[src/rtl/grf_pkg.sv]
// Register-file write-back definitions shared by the arbiter and its clients.
package grf_pkg;

  localparam int unsigned REG_ADDR_W   = 5;
  localparam int unsigned NUM_GRF_REGS = 32;
  localparam int unsigned GRF_DATA_W   = 32;

  typedef struct packed {
    logic [REG_ADDR_W-1:0] addr;
    logic [GRF_DATA_W-1:0] data;
  } wb_req_t;

endpackage

[src/rtl/rr_arbiter.sv]
// Round-robin one-hot grant: search starts at ptr and wraps, first asserted request wins.
module rr_arbiter #(
  parameter int unsigned NUM_REQ = 3,
  parameter int unsigned PTR_W   = 2
) (
  input  logic [NUM_REQ-1:0] req,
  input  logic [PTR_W-1:0]   ptr,
  output logic [NUM_REQ-1:0] grant
);

  logic [PTR_W:0] idx;
  logic           found;

  always_comb begin
    grant = '0;
    found = 1'b0;
    idx   = '0;
    for (int unsigned off = 0; off < NUM_REQ; off++) begin
      // ptr + off stays below 2*NUM_REQ, so one conditional subtract is a full modulo
      idx = {1'b0, ptr} + (PTR_W+1)'(off);
      if (idx >= (PTR_W+1)'(NUM_REQ)) idx = idx - (PTR_W+1)'(NUM_REQ);
      if (!found && req[idx[PTR_W-1:0]]) begin
        grant[idx[PTR_W-1:0]] = 1'b1;
        found                 = 1'b1;
      end
    end
  end

endmodule

[src/rtl/wb_arbiter.sv]
// Write-back arbiter: round-robin port sharing onto the register-file write port,
// plus a single-bit-per-register busy scoreboard for source hazard checks.
module wb_arbiter
  import grf_pkg::*;
#(
  parameter int unsigned NUM_REQ = 3,
  parameter int unsigned DATA_W  = 32
) (
  input  logic                                 clk,
  input  logic                                 reset,
  input  logic [NUM_REQ-1:0]                   req_valid,
  input  logic [NUM_REQ-1:0][REG_ADDR_W-1:0]   req_addr,
  input  logic [NUM_REQ-1:0][DATA_W-1:0]       req_data,
  output logic [NUM_REQ-1:0]                   req_ready,
  input  logic                                 wb_stall,
  input  logic                                 issue_valid,
  input  logic [REG_ADDR_W-1:0]                issue_addr,
  input  logic [1:0][REG_ADDR_W-1:0]           chk_addr,
  output logic [1:0]                           chk_busy,
  output logic                                 grf_we,
  output logic [REG_ADDR_W-1:0]                grf_wadd,
  output logic [DATA_W-1:0]                    grf_wdata
);

  localparam int unsigned PtrW = (NUM_REQ > 1) ? $clog2(NUM_REQ) : 1;

  logic [PtrW-1:0]         rr_ptr_q, rr_ptr_d, gnt_idx;
  logic [NUM_REQ-1:0]      grant;
  logic                    accept;
  logic [REG_ADDR_W-1:0]   sel_addr;
  logic [DATA_W-1:0]       sel_data;
  logic                    grf_we_d;
  logic [NUM_GRF_REGS-1:0] busy_q, busy_d;

  rr_arbiter #(
    .NUM_REQ (NUM_REQ),
    .PTR_W   (PtrW)
  ) u_rr_arbiter (
    .req   (req_valid),
    .ptr   (rr_ptr_q),
    .grant (grant)
  );

  // Gating with reset keeps ready low while reset is held, independent of the clock.
  assign req_ready = grant & req_valid & {NUM_REQ{~wb_stall & reset}};
  assign accept    = |req_ready;

  always_comb begin
    gnt_idx  = '0;
    sel_addr = '0;
    sel_data = '0;
    for (int unsigned i = 0; i < NUM_REQ; i++) begin
      if (req_ready[i]) begin
        gnt_idx  = PtrW'(i);
        sel_addr = req_addr[i];
        sel_data = req_data[i];
      end
    end
  end

  always_comb begin
    rr_ptr_d = rr_ptr_q;
    if (accept) begin
      rr_ptr_d = (gnt_idx == PtrW'(NUM_REQ-1)) ? '0 : gnt_idx + PtrW'(1);
    end
    // Writes to r0 are consumed but never reach the register file.
    grf_we_d = accept && (sel_addr != '0);
  end

  // Clear first so a same-cycle issue to the retiring register keeps it busy.
  always_comb begin
    busy_d = busy_q;
    if (grf_we) busy_d[grf_wadd] = 1'b0;
    if (issue_valid && (issue_addr != '0)) busy_d[issue_addr] = 1'b1;
  end

  always_comb begin
    chk_busy = '0;
    for (int unsigned k = 0; k < 2; k++) begin
      chk_busy[k] = busy_q[chk_addr[k]] && (chk_addr[k] != '0) &&
                    !(grf_we && (grf_wadd == chk_addr[k]));
    end
  end

  always_ff @(posedge clk or negedge reset) begin
    if (!reset) begin
      rr_ptr_q  <= '0;
      busy_q    <= '0;
      grf_we    <= 1'b0;
      grf_wadd  <= '0;
      grf_wdata <= '0;
    end else begin
      rr_ptr_q <= rr_ptr_d;
      busy_q   <= busy_d;
      grf_we   <= grf_we_d;
      if (grf_we_d) begin
        grf_wadd  <= sel_addr;
        grf_wdata <= sel_data;
      end
    end
  end

endmodule
[config.mk]
export PLATFORM = asap7
export DESIGN_NAME = wb_arbiter
export DESIGN_NICKNAME = d
export VERILOG_FILES = /design/src/rtl/grf_pkg.sv /design/src/rtl/rr_arbiter.sv /design/src/rtl/wb_arbiter.sv
export SDC_FILE = /design/constraint.sdc
export NUM_CORES = 1
export LEC_CHECK = 0
export BUFFER_PORTS_ARGS = -buffer_cell BUFx2_ASAP7_75t_R
export CAP_MARGIN = 20
export CELL_PAD_IN_SITES_DETAIL_PLACEMENT = 2
export CELL_PAD_IN_SITES_GLOBAL_PLACEMENT = 2
export CORE_UTILIZATION = 33
export CORNER = TC
export DETAILED_ROUTE_END_ITERATION = 6
export PLACE_DENSITY = 0.92
export SYNTH_ARGS = -nofsm -noshare
export SYNTH_HDL_FRONTEND = slang
export SYNTH_SLANG_ARGS = --single-unit
[constraint.sdc]
# times in ps, capacitances in fF
create_clock -name clk -period 355 [get_ports clk]
set_clock_uncertainty 10 [all_clocks]
set_input_delay 53.25 -clock clk [delete_from_list [all_inputs] [get_ports clk]]
set_output_delay 53.25 -clock clk [all_outputs]
set_load 1 [all_outputs]
# [Yosys cells after proc, flatten, opt, wreduce, memory -nomap -nowiden]
# Index checks and enable logic that the tools add are counted.
[op_classes] addsub=6 n_mux=39 n_lt_le_gt_ge=15 n_bitwise=9 n_eq_ne=3 reduce_logical=24
[op_table] operator="$mux W32" count=5
[op_table] operator="$and A32 B32 Y32" count=1
[op_table] operator="$not A32 Y32" count=1
[op_table] operator="$or A32 B32 Y32" count=1
[op_table] operator="$lt A5 B6 Y1 const B" count=4
[op_table] operator="$reduce_bool A5 Y1" count=4
[op_table] operator="$logic_and A1 B1 Y1" count=15
[op_table] operator="$mux W5" count=3
[op_table] operator="$mux W1" count=13
[op_table] operator="$bmux W1 S5" count=2
[op_table] operator="$demux W1 S5" count=2
[op_table] operator="$eq A5 B5 Y1" count=2
[op_table] operator="$ge A5 B1 Y1 const B" count=2
[op_table] operator="$mux W2" count=5
[op_table] operator="$lt A2 B3 Y1 const B" count=3
[op_table] operator="$mux W3" count=3
[op_table] operator="$and A3 B3 Y3" count=2
[op_table] operator="$bmux W1 S2" count=3
[op_table] operator="$demux W1 S2" count=3
[op_table] operator="$ge A2 B1 Y1 const B" count=3
[op_table] operator="$ge A3 B2 Y1 const B" count=2
[op_table] operator="$or A3 B3 Y3" count=2
[op_table] operator="$sub A2 B2 Y2 const B" count=3
[op_table] operator="$logic_not A1 Y1" count=4
[op_table] operator="8 further kinds" count=8
[word_totals] input_bits=133 ff_bits=72 out_inout_bits=43 elab_cells=101

# [Longest topological paths before layout]
# Gate-level depths: netlist (run 1).
[logic_depth] ltp_word=18 depth_mapped=9 mapped_depth_nobuf=7

# [By module]
# From an unflattened synthesis (run 1), not the netlist that was laid out.
[hier_totals] cells_unflattened=524 hier_area_um2=70.130
[modules_own_cells] mod="wb_arbiter" area_each_um2=68.993 cells_per_inst=512 seq_area_each_um2=27.294 instances=1
[modules_own_cells] mod="rr_arbiter" area_each_um2=1.137 cells_per_inst=12 seq_area_each_um2=0.000 instances=1

# [Least setup slack after synthesis (run 1)]
# OpenSTA, ideal clock, no wires.
[synth_timing] path_kind="register to register" startpoint="register rr_ptr_q[0]" endpoint="register grf_wdata[10]" period_less_slack_ps=340.6 n_path_buf=1 setup_ps=18.8 path_slack_ps=14.4 required_ps=326.2 path_stages_with_launch=9 arrival_time_ps=311.8 cell_sequence="DFFASRHQNx1 -> INVx2 -> OA211x2 -> OR4x1 -> OA222x2 -> AND5x2 -> INVx4 -> BUFx6f -> OA21x2"
[synth_between] elab_chain_len=18 elab_cells_between_ends=54 classes_between="add/sub (5); order compare (9); mux (26); bitwise (4); reduce/logical (10)"
[synth_lines] item="from (decl)" line="wb_arbiter.sv:27" text="logic [PtrW-1:0] rr_ptr_q, rr_ptr_d, gnt_idx;"
[synth_lines] item="from (signal assigned)" line="wb_arbiter.sv:93" text="rr_ptr_q <= rr_ptr_d;"
[synth_lines] item="$add A2 B1 Y3 (tied with other cells)" line="rr_arbiter.sv:20" text="idx = {1'b0, ptr} + (PTR_W+1)'(off);"
[synth_lines] item="$ge A3 B2 Y1 (tied with other cells)" line="rr_arbiter.sv:21" text="if (idx >= (PTR_W+1)'(NUM_REQ)) idx = idx - (PTR_W+1)'(NUM_REQ);"
[synth_lines] item="$mux W2 (tied with other cells)" line="rr_arbiter.sv:21"
[synth_lines] item="$lt A2 B3 Y1 (not written as such) (tied with other cells)" line="rr_arbiter.sv:23" text="grant[idx[PTR_W-1:0]] = 1'b1;"
[synth_lines] item="$logic_and A1 B1 Y1 (not written as such) (tied with other cells)" line="rr_arbiter.sv:23"
[synth_lines] item="$mux W1 (not written as such) (tied with other cells)" line="rr_arbiter.sv:23"
[synth_lines] item="$demux W1 S2 (tied with other cells)" line="rr_arbiter.sv:23"
[synth_lines] item="$or A3 B3 Y3 (no source line) or $mux W1 (tied branches)"
[synth_lines] item="$mux W3 or $logic_not A1 Y1 (tied branches)" line="rr_arbiter.sv:22" text="if (!found && req[idx[PTR_W-1:0]]) begin"
[synth_lines] item="$or A3 B3 Y3 (no source line) or $logic_and A1 B1 Y1 (tied branches)"
[synth_lines] item="$mux W3 *" line="rr_arbiter.sv:22"
[synth_lines] item="$and A3 B3 Y3 * (2 in series)" line="wb_arbiter.sv:45" text="assign req_ready = grant & req_valid & {NUM_REQ{~wb_stall & reset}};"
[synth_lines] item="$mux W5 (3 in series)" line="wb_arbiter.sv:53" text="if (req_ready[i]) begin"
[synth_lines] item="$reduce_bool A5 Y1" line="wb_arbiter.sv:67" text="grf_we_d = accept && (sel_addr != '0);"
[synth_lines] item="$logic_and A1 B1 Y1" line="wb_arbiter.sv:67"
[synth_lines] item="to (signal assigned)" line="wb_arbiter.sv:98" text="grf_wdata <= sel_data;"
[synth_lines] item="to (decl)" line="wb_arbiter.sv:22" text="output logic [DATA_W-1:0] grf_wdata"
# Mark *: on every way between the ends. The rest lies on a longest branch, timed or not. The select of a mux whose other input is x is not followed.
# A chain may end at the register's enable or synchronous reset.

# [Final worst setup path (run 1)]
[layout_timing] startpoint="register busy_q[21]" endpoint="output port chk_busy[0]"
[layout_between] elab_chain_len=4
[layout_lines] item="from (decl)" line="wb_arbiter.sv:33" text="logic [NUM_GRF_REGS-1:0] busy_q, busy_d;"
[layout_lines] item="from (signal assigned)" line="wb_arbiter.sv:94" text="busy_q <= busy_d;"
[layout_lines] item="$bmux W1 S5" line="wb_arbiter.sv:80" text="chk_busy[k] = busy_q[chk_addr[k]] && (chk_addr[k] != '0) &&"
[layout_lines] item="$mux W1 (not written as such)" line="wb_arbiter.sv:80"
[layout_lines] item="$logic_and A1 B1 Y1 (2 in series)" line="wb_arbiter.sv:80"
[layout_lines] item="to (decl)" line="wb_arbiter.sv:19" text="output logic [1:0] chk_busy,"
# No other way between the ends. The select of a mux whose other input is x is not followed.

==> impl_metrics.toml, run 1 <==
[synthesis]
yosys.area_share.simple = 0.154
synth-seq-cells = 71
ys.warnings.count = 1
synth-compound-area-share = 0.332
synthTopCellsByArea = "DFFASRHQNx1 39%, AO222x2 9.1%, AO21x1 6.4%, INVx1 5.9%, OA211x2 5.4%"
ys_types = 30
synth_comb_area_leader = "compound AO/OA/AOI/OAI gates"
syn_inst = 524
seq_area_frac_synth = 0.388
synth_xor_area_frac = 0.0162
yosys.area.top_type = "DFFASRHQNx1"
syn_area_per_cell_um2 = 0.132
syn_area_um2 = 69.3
synth_top_area_frac = 0.388
synthAdderAreaFrac = 0

[placed_design]
dpl_worst_slack_ps = -6.60
gp_congestion = 0.565
dp.cells = 859
port_buffers = 175
place_hpwl_um = 1840

[die]
core-area_um2 = 206
boundaryPins = 176
die-area_um2 = 272
rows = 53
start_util = 0.336
dieHeight_um = 16.5
die_w_um = 16.5

[critical_path]
critPathCaptureType = "output pin"
cp_num_buf_inv = 1
worst-path-max-fanout = 2
crit_slowest_cell = "DFFASRHQNx1"
reg2reg_from = "rr_ptr_q[0]$_DFFE_PN0P_"
crit_path_frequent_cell = "OA211x2"
critPathKind = "reg -> out"
cpPeakStageDelay_ps = 68
startpoint = "busy_q[21]$_DFF_PN0_"
crit_family = "compound AO/OA/AOI/OAI gates"
r2r_cells = 9
crit_end = "chk_busy[0]"
cp.arrival_ps = 331
worstReg2RegEnd = "grf_wdata[19]$_DFFE_PN0P_"
worstSetupStartpointType = "flip-flop"
worst-path-stages = 7
crit_required_ps = 292
crit_chain = "NAND2x1, OA211x2, OR3x1, OA211x2, OR3x1, OA211x2, BUFx3"
reg2reg_slack_ps = -21

[timing]
setup_tns_ps = -621
fin_ws_ps = -39.1
report.final.slew_viol_count = 0
setup_viol = 42
worstMarginPinSlew_ps = 259
hold_viol = 0
max_slew_margin = 0.190
rsz0062_at_grt = "yes"
fin_crit_sh = 1.11
fmax_mhz = 2540
final.min_clock_period_ps = 394

[cells_and_area]
layout_commonest_cell = "BUFx2"
final_nets = 924
stdcell_count = 902
num-fill-cells = 1368
drive_gt1_frac = 0.495
diodes = 0
regArea_um2 = 26.9
final_cell_mix = "171 x BUFx2, 92 x INVx1, 71 x DFFASRHQNx1, 71 x TIEHIx1, 50 x AO21x1"
multiInputGateArea_um2 = 34.8
syn_to_final_growth_pct = 33.6

[route]
wl_per_cell_um = 2.90
num_vias = 6621
vias_per_cell = 7.34
first_pass_iters = 4
wl_m4_um = 296
ant_nets = 0
drc = 0
drt_iter0_drc = 137
route.m3.wl_um = 1340
finalWirelength_um = 2610
m2_length_um = 913

[grt]
top_usage_layer = "M3"
grtUsageTotal = 0.109
use_m2 = 0.213
grt_util_m3 = 0.232
grt_pass1_wl_um = 3630
grt_pass1_vias = 6447
grt_overflow = 0
grt_start_max_net_pins = 72
gr-usage-m4 = 0.0569

[clocking]
cts_num_sinks = 71
tritoncts = "built"
cts_root_buf = "BUFx4"
cts_buffers = 9
clk_pin_slew_ps = 27
cts_max_level = 3
clk_latency_ps = 66
hold_buffers = 0
clockBufferDepth = 2

[power_and_ir_drop]
p_leak_uw = 0.0701
peakVddDrop_uv = 2770
powerDensity_nw_per_um2 = 14500

[outcome]
status = "complete, but fails checks"
violations = "setup timing"

[job]
maxCapViolations = 0

[hold_path]
hold_path_class = "in -> async"
==> per-layer routing <==
| metal | vias to the layer above | part of all wire |
|---|---|---|
| M1 | 2314 | - |
| M2 | 3753 | 0.35 |
| M3 | 479 | 0.51 |
| M4 | 75 | 0.11 |
| M5 | 0 | 0.023 |
| M6 | 0 | 0 |
| M7 | - | 0 |
==> worst min path at each step <==
| stage | slack [ps] | to |
|---|---|---|
| 6_report | 18 | rr_ptr_q[1]$_DFFE_PN0P_ |
| 5_1_grt | 22 | busy_q[1]$_DFF_PN0_ |
| 4_1_cts | 23 | busy_q[1]$_DFF_PN0_ |
| 3_5_place_dp | 60 | busy_q[22]$_DFF_PN0_ |
| 3_3_place_gp | 58 | busy_q[22]$_DFF_PN0_ |
| 2_1_floorplan | 22 | busy_q[10]$_DFF_PN0_ |
==> logic make-up after synthesis <==
| group | Yosys count |
|---|---|
| simple gates | 118 |
| xor+xnor | 7 |
| compound gates | 193 |
| buf+inv | 134 |
| flops | 71 |
| other cells | 1 |
==> cell usage after synthesis <==
library cell	instances
TIEHIx1	1
AOI21x1	4
AO222x2	36
OR5x1	1
OA211x2	32
OR4x1	3
AOI22x1	1
OA21x2	35
AO221x1	1
AND5x2	1
BUFx6f	5
AND3x1	19
OAI21x1	27
XOR2x2	2
DFFASRHQNx1	71
BUFx3	2
NOR2x1	5
AO21x1	51
NAND3x1	1
XNOR2x2	5
BUFx2	28
BUFx12f	1
OA222x2	5
INVx4	1
INVx1	94
OR2x2	32
INVx2	3
AO22x1	1
OR3x1	27
NAND2x1	29
==> registers in the layout, summed over array words and instances, names as in the netlist <==
signal     cells
rr_ptr_q       2
grf_wadd       5
busy_q        31
grf_wdata     32
grf_we         1
==> area by class of cell <==
class,count,share of cell area
multi-input cells,318,0.376
flip-flops and latches,71,0.291
repair buffers,218,0.194
inverters,98,0.0490
tie cells,71,0.0335
well taps,106,0.0334
clock buffers,12,0.0145
repair inverters,4,0.00504
clock inverters,4,0.00378
==> metrics by stage <==
| step | area, um^2 | power [uW] | util | hold WS (ps) |
|---|---|---|---|---|
| after floorplan | 72.4 | 934 | - | 22.1 |
| after global placement | 87.3 | 1080 | 0.423 | 58.2 |
| after detailed placement | 87.3 | 1100 | 0.423 | 60.2 |
| after CTS | 91.9 | 1310 | 0.445 | 22.9 |
| after global routing | 92.6 | 1380 | 0.449 | 22.3 |
| final | 92.6 | 1340 | 0.449 | 18.0 |
==> what timing repair did <==
action | CTS | global route
gates cloned | 5 | 2
pin swaps | 42 | 17
gates resized for setup | 30 | 13
setup buffers | 18 | 4
setup endpoints to repair | 37 | 42
==> worst reg2reg max path, stage by stage, from the launching register on <==
cell and delay [ps]:
DFFASRHQNx1 65, BUFx3 23, INVx2 7, OA211x2 34, OR4x2 56, OA222x2 38, AND5x2 48, BUFx6f 36
INVx6 15, OA21x2 24
==> report_power, final <==
| part | switching, uW | leakage [uW] | internal (uW) |
|---|---|---|---|
| sequential | 73.0 | 0.0129 | 385 |
| clock | 90.7 | 0.00203 | 72.6 |
| combinational | 339 | 0.0551 | 379 |
| total | 503 | 0.0701 | 837 |
Power figures use the tool's default switching activity.
==> run 2, diff against run 1 <==
--- a/config.mk
+++ b/config.mk
@@ -11,2 +11,3 @@
 export CELL_PAD_IN_SITES_GLOBAL_PLACEMENT = 2
+export CORE_MARGIN = 1.2
 export CORE_UTILIZATION = 33
--- a/constraint.sdc
+++ b/constraint.sdc
@@ -5,2 +5,2 @@
 set_output_delay 53.25 -clock clk [all_outputs]
-set_load 1 [all_outputs]
+set_load 10 [all_outputs]
==> impl_metrics.toml, run 2 (synthesized netlist as in run 1, its figures left out) <==
[route]
num_vias = 6770
ant_nets = 0
drc = 0
first_pass_iters = 4
m2_length_um = 933
vias_per_cell = 7.39
wl_per_cell_um = 3.06
wl_m4_um = 368
finalWirelength_um = 2810
drt_iter0_drc = 162
routed.top_layer = "M5"
route.m3.wl_um = 1430

[clocking]
cts_buffers = 9
clockBufferDepth = 2
clk_pin_slew_ps = 25
cts_max_level = 3
cts_root_buf = "BUFx4"
tritoncts = "built"
clk_latency_ps = 65
cts_num_sinks = 71

[cells_and_area]
final_area_um2 = 95.1
diodes = 0
final_nets = 938
reg_top3 = "grf_wdata x32, busy_q x31, grf_wadd x5"
layout_commonest_cell = "BUFx2"
largest_reg_flops = 32
syn_to_final_growth_pct = 37.2
final_util = 0.461
drive_gt1_frac = 0.502
stdcell_count = 916
num-fill-cells = 1377
final_cell_mix = "170 x BUFx2, 92 x INVx1, 71 x DFFASRHQNx1, 71 x TIEHIx1, 50 x AO21x1"
top_register = "grf_wdata"

[grt]
grt_pass1_vias = 6553
grt_pass1_wl_um = 3780
grtUsageTotal = 0.106
grt_start_max_net_pins = 72
grt_overflow = 0

[placed_design]
place_hpwl_um = 1900
gp_congestion = 0.570
port_buffers = 175
placed_area_um2 = 88.4
dp.cells = 871

[critical_path]
crit_slowest_cell = "DFFASRHQNx1"
cp.arrival_ps = 334
worstReg2RegEnd = "grf_wdata[7]$_DFFE_PN0P_"
worstSetupStartpointType = "flip-flop"
crit_required_ps = 292
critPathCaptureType = "output pin"
reg2reg_slack_ps = -37
critPathKind = "reg -> out"
crit_chain = "NAND2x1, OA211x2, OR3x1, OA211x2, OR3x1, OA211x2, BUFx6f"
reg2reg_from = "rr_ptr_q[1]$_DFFE_PN0P_"
cpPeakStageDelay_ps = 65
r2r_cells = 11
crit_path_frequent_cell = "OA211x2"
worst-path-max-fanout = 2

[power_and_ir_drop]
p_seq_frac = 0.279
pwr-share-comb = 0.610
netSwitchingFraction = 0.459
peakVddDrop_uv = 3390
p_leak_uw = 0.0747
power_frac_clock = 0.111
p_sw_uw = 753
powerDensity_nw_per_um2 = 17200
internal_power_uw = 888
total_power_uw = 1640

[hold_path]
min_path_cells = 3
holdCritStartpoint = "issue_addr[3]"
hold_path_end = "busy_q[2]$_DFF_PN0_"
hold_path_class = "in -> reg"

[die]
die_w_um = 16.9
die-area_um2 = 285
boundaryPins = 176
start_util = 0.336
rows = 53
dieHeight_um = 16.9
core-area_um2 = 206

[timing]
final.min_clock_period_ps = 397
setup_viol = 38
worstMarginPinSlew_ps = 245
fin_ws_ps = -42.2
report.final.slew_viol_count = 0
fin_crit_sh = 1.12
rsz0062_at_grt = "yes"
hold_viol = 0
fmax_mhz = 2520
max_slew_margin = 0.235

[outcome]
status = "complete, but fails checks"
violations = "setup timing"

[job]
maxCapViolations = 0
-- run 2: worst max-delay path by stage --
| stage | from | cells past startpoint | endpoint |
|---|---|---|---|
| after floorplan | chk_addr[6] | 8 | chk_busy[1] |
| after global placement | chk_addr[1] | 9 | chk_busy[0] |
| after detailed placement | chk_addr[1] | 9 | chk_busy[0] |
| after CTS | busy_q[27]$_DFF_PN0_ | 7 | chk_busy[0] |
| after global routing | busy_q[27]$_DFF_PN0_ | 7 | chk_busy[0] |
| final | busy_q[27]$_DFF_PN0_ | 7 | chk_busy[0] |
-- run 2: through the flow --
stage | hold slack (ps) | setup slack, ps | setup TNS (ps)
after floorplan | 22.1 | 2.62 | 0
after detailed placement | 59.2 | -20.3 | -166
after CTS | 23.8 | -43.2 | -580
after global placement | 58.2 | -15.6 | -16.7
final | 24.2 | -42.2 | -1074
after global routing | 21.3 | -51.1 | -1262
-- run 2: critical path, delay by kind of cell, from the launching register on --
family,cells,cell delay (ps)
AO/OA/AOI/OAI,3,109
AND/OR/NAND/NOR,3,70
flip-flops,1,65
buffers and inverters,1,24
-- run 2: timing repair --
action	in CTS	in global routing
pin swaps	46	23
setup buffers	13	13
cloned	6	2
hold buffers	0	0
setup endpoints to repair	37	38
resized for setup	48	17
-- run 2: layer usage --
layer,global-route usage,vias up
M1,-,2342
M2,0.209,3826
M3,0.226,524
M4,0.0591,78
M5,0.0231,0
M6,0,0
M7,0,-
-- run 2: area by class of cell --
| class | count | area, um^2 | share of cell area |
|---|---|---|---|
| Clock buffer | 13 | 1.68 | 0.0176 |
| Clock inverter | 3 | 0.262 | 0.00276 |
| Inverter | 98 | 4.55 | 0.0478 |
| Multi-Input combinational cell | 318 | 34.8 | 0.366 |
| Sequential cell | 71 | 26.9 | 0.283 |
| Tap cell | 106 | 3.09 | 0.0325 |
| Tie cell | 71 | 3.11 | 0.0327 |
| Timing Repair Buffer | 232 | 20.2 | 0.212 |
| Timing Repair inverter | 4 | 0.525 | 0.00552 |
-- run 2: power by group through the flow --
stage / logic, uW / clock network [uW] / registers [uW]
final: 1000 / 182 / 458
after detailed placement: 892 / 0 / 461
after CTS: 969 / 179 / 453
after global routing: 1030 / 188 / 464
after global placement: 875 / 0 / 456
after floorplan: 720 / 0 / 444
==> run 3, diff against run 2 <==
- BUFFER_PORTS_ARGS: -buffer_cell BUFx2_ASAP7_75t_R -> default
- CORE_ASPECT_RATIO: default -> 0.75
- CORE_UTILIZATION: 33 -> 40
- DONT_BUFFER_PORTS: default -> 1
- PLACE_DENSITY: 0.92 -> 0.91
- SYNTH_HIERARCHICAL: default -> 1
- SYNTH_MINIMUM_KEEP_SIZE: default -> 0
==> impl_metrics.toml, run 3 <==
[outcome]
status = "complete, but fails checks"
violations = "setup timing"

[clocking]
clk_pin_slew_ps = 25
tritoncts = "built"
cts_root_buf = "BUFx4"
clk_latency_ps = 65
cts_max_level = 3
cts_buffers = 9
cts_num_sinks = 72
clockBufferDepth = 2

[hold_path]
min_path_cells = 2
hold_path_end = "busy_q[23]$_DFF_PN0_"
holdCritStartpoint = "issue_addr[4]"
hold_path_class = "in -> reg"

[die]
die_w_um = 17.7
start_util = 0.416
rows = 41
core-area_um2 = 169
die-area_um2 = 245
dieHeight_um = 13.9
boundaryPins = 176

[cells_and_area]
layout_commonest_cell = "INVx1"
stdcell_count = 708
final_cell_mix = "76 x INVx1, 72 x DFFASRHQNx1, 72 x TIEHIx1, 61 x OR3x1, 39 x AO21x1"
num-fill-cells = 1091
diodes = 0
regArea_um2 = 27.3
reg_top3 = "busy_q x32, grf_wdata x32, grf_wadd x5"
multiInputGateArea_um2 = 36.0
final_nets = 754
final_area_um2 = 79.4
drive_gt1_frac = 0.321
syn_to_final_growth_pct = 13.3

[critical_path]
crit_slowest_cell = "DFFASRHQNx1"
crit_path_frequent_cell = "OR3x1"
worstReg2RegEnd = "grf_wdata[3]$_DFFE_PN0P_"
crit_chain = "INVx2, INVx3, OR3x1, OA211x2, AND2x4, AND4x2, AO222x2, OR4x2, BUFx6f, OR3x1, OA21x2"
reg2reg_from = "rr_ptr_q[1]$_DFFE_PN0P_"
cp.arrival_ps = 455
critPathKind = "reg -> reg"
r2r_cells = 11
crit_required_ps = 407
critPathCaptureType = "flip-flop"
reg2reg_slack_ps = -48
worst-path-max-fanout = 22
cpPeakStageDelay_ps = 63
worstSetupStartpointType = "flip-flop"

[synthesis]
syn_area_per_cell_um2 = 0.134
yosys_most_used_dff = "DFFASRHQNx1"
seq_area_frac_synth = 0.389
synth_top_area_frac = 0.389
synth-seq-cells = 72
synthArstFlopShare = 1.00
synthTopCellsByArea = "DFFASRHQNx1 39%, AO222x2 8.7%, OR3x1 7.6%, OA211x2 5.8%, OA21x2 5.5%"
ys.warnings.count = 33
synth_common_cells = "77 x INVx1, 72 x DFFASRHQNx1, 61 x OR3x1"
synth_most_common_cell = "INVx1"
syn_inst = 524
ys_types = 31
syn_area_um2 = 70.1
yosys.area.top_type = "DFFASRHQNx1"

[grt]
grt_pass1_vias = 5360
grt_pass1_wl_um = 3150
grtUsageTotal = 0.101
grt_overflow = 0
grt_start_max_net_pins = 73

[route]
first_pass_iters = 4
drt_iter0_drc = 177
drc = 0
wl_per_cell_um = 2.96
ant_nets = 0
num_vias = 5756
vias_per_cell = 8.13
finalWirelength_um = 2100

[power_and_ir_drop]
p_leak_uw = 0.0576
powerDensity_nw_per_um2 = 17700
peakVddDrop_uv = 5040
total_power_uw = 1400

[timing]
fin_ws_ps = -48.3
final.min_clock_period_ps = 403
fin_crit_sh = 1.14
rsz0062_at_grt = "yes"
hold_viol = 0
setup_tns_ps = -1783
worstMarginPinSlew_ps = 187
max_slew_margin = 0.416
setup_viol = 41
report.final.slew_viol_count = 0
fmax_mhz = 2480

[job]
maxCapViolations = 0

[placed_design]
dp.cells = 662
gp_congestion = 0.589
place_hpwl_um = 1600
port_buffers = 0
dpl_worst_slack_ps = -47.4
placed_area_um2 = 75.0
[run 3: cell count changes in the layout (fill, tap and decap cells not counted), moves of 12 or more]
cell / before / now
BUFx3: 34 / 22
OR3x1: 27 / 61
OR2x2: 32 / 0
INVx1: 92 / 76
BUFx2: 170 / 24
[run 3: how the worst max path moves through the flow]
stage,to,slack [ps],cells after the start,startpoint
3_3_place_gp,grf_wdata[14]$_DFFE_PN0P_,-39,11,rr_ptr_q[1]$_DFFE_PN0P_
6_report,grf_wdata[3]$_DFFE_PN0P_,-48,11,rr_ptr_q[1]$_DFFE_PN0P_
3_5_place_dp,grf_wdata[21]$_DFFE_PN0P_,-47,11,rr_ptr_q[1]$_DFFE_PN0P_
5_1_grt,grf_wdata[20]$_DFFE_PN0P_,-61,11,rr_ptr_q[1]$_DFFE_PN0P_
2_1_floorplan,grf_wdata[0]$_DFFE_PN0P_,-44,12,rr_ptr_q[1]$_DFFE_PN0P_
4_1_cts,grf_wdata[3]$_DFFE_PN0P_,-48,11,rr_ptr_q[1]$_DFFE_PN0P_
[run 3: critical path, delay by kind of cell, from the launching register on]
family / cells / cell delay (ps)
compound gates: 3 / 101
buf+inv: 3 / 59
flops: 1 / 63
simple gates: 5 / 160
[run 3: timing repair]
| action | CTS | global route |
|---|---|---|
| endpoints found under the hold margin | 86 | 20 |
| setup buffers | 4 | 0 |
| pin swaps | 10 | 3 |
| setup endpoints to repair | 42 | 43 |
| cloned | 2 | 0 |
| hold buffers | 13 | 11 |
[run 3: cell type report]
class	instances	share of cell area
clock inverter	5	0.00606
multi-input combinational	330	0.454
inverter	80	0.0450
timing repair buffer	56	0.0668
tie	72	0.0396
tap	82	0.0301
clock buffer	11	0.0151
sequential	72	0.344
[run 3: metrics by stage]
stage / utilization / hold slack (ps)
3_5_place_dp: 0.445 / 23.4
6_report: 0.471 / 3.03
4_1_cts: 0.466 / 0.470
2_1_floorplan: - / 22.1
5_1_grt: 0.471 / -0.207
3_3_place_gp: 0.445 / 23.8
[run 3: report_power, final]
part / internal [uW] / total (uW) / switching, uW
sequential: 389 / 464 / 74.7
combinational: 282 / 776 / 494
clock: 68.1 / 163 / 95.1
total: 739 / 1400 / 664
[run 3: cells by family (layout without fill, tap and decap cells)]
| family | count (synthesis) | count (layout) | synth area share |
|---|---|---|---|
| AND/OR/NAND/NOR | 135 | 135 | 0.175 |
| buffers and inverters | 121 | 152 | 0.0973 |
| AO/OA/AOI/OAI | 185 | 185 | 0.315 |
| flip-flops | 72 | 72 | 0.389 |
| XOR/XNOR | 10 | 10 | 0.0229 |
| other | 1 | 72 | 0.000624 |
[run 3: routing by layer]
layer / routed length [um] / global-route usage / share of wire
M6: 0 / 0 / 0
M7: 0 / 0 / 0
M5: 113 / 0.0364 / 0.054
M3: 911 / 0.181 / 0.43
M2: 793 / 0.233 / 0.38
M4: 280 / 0.0465 / 0.13
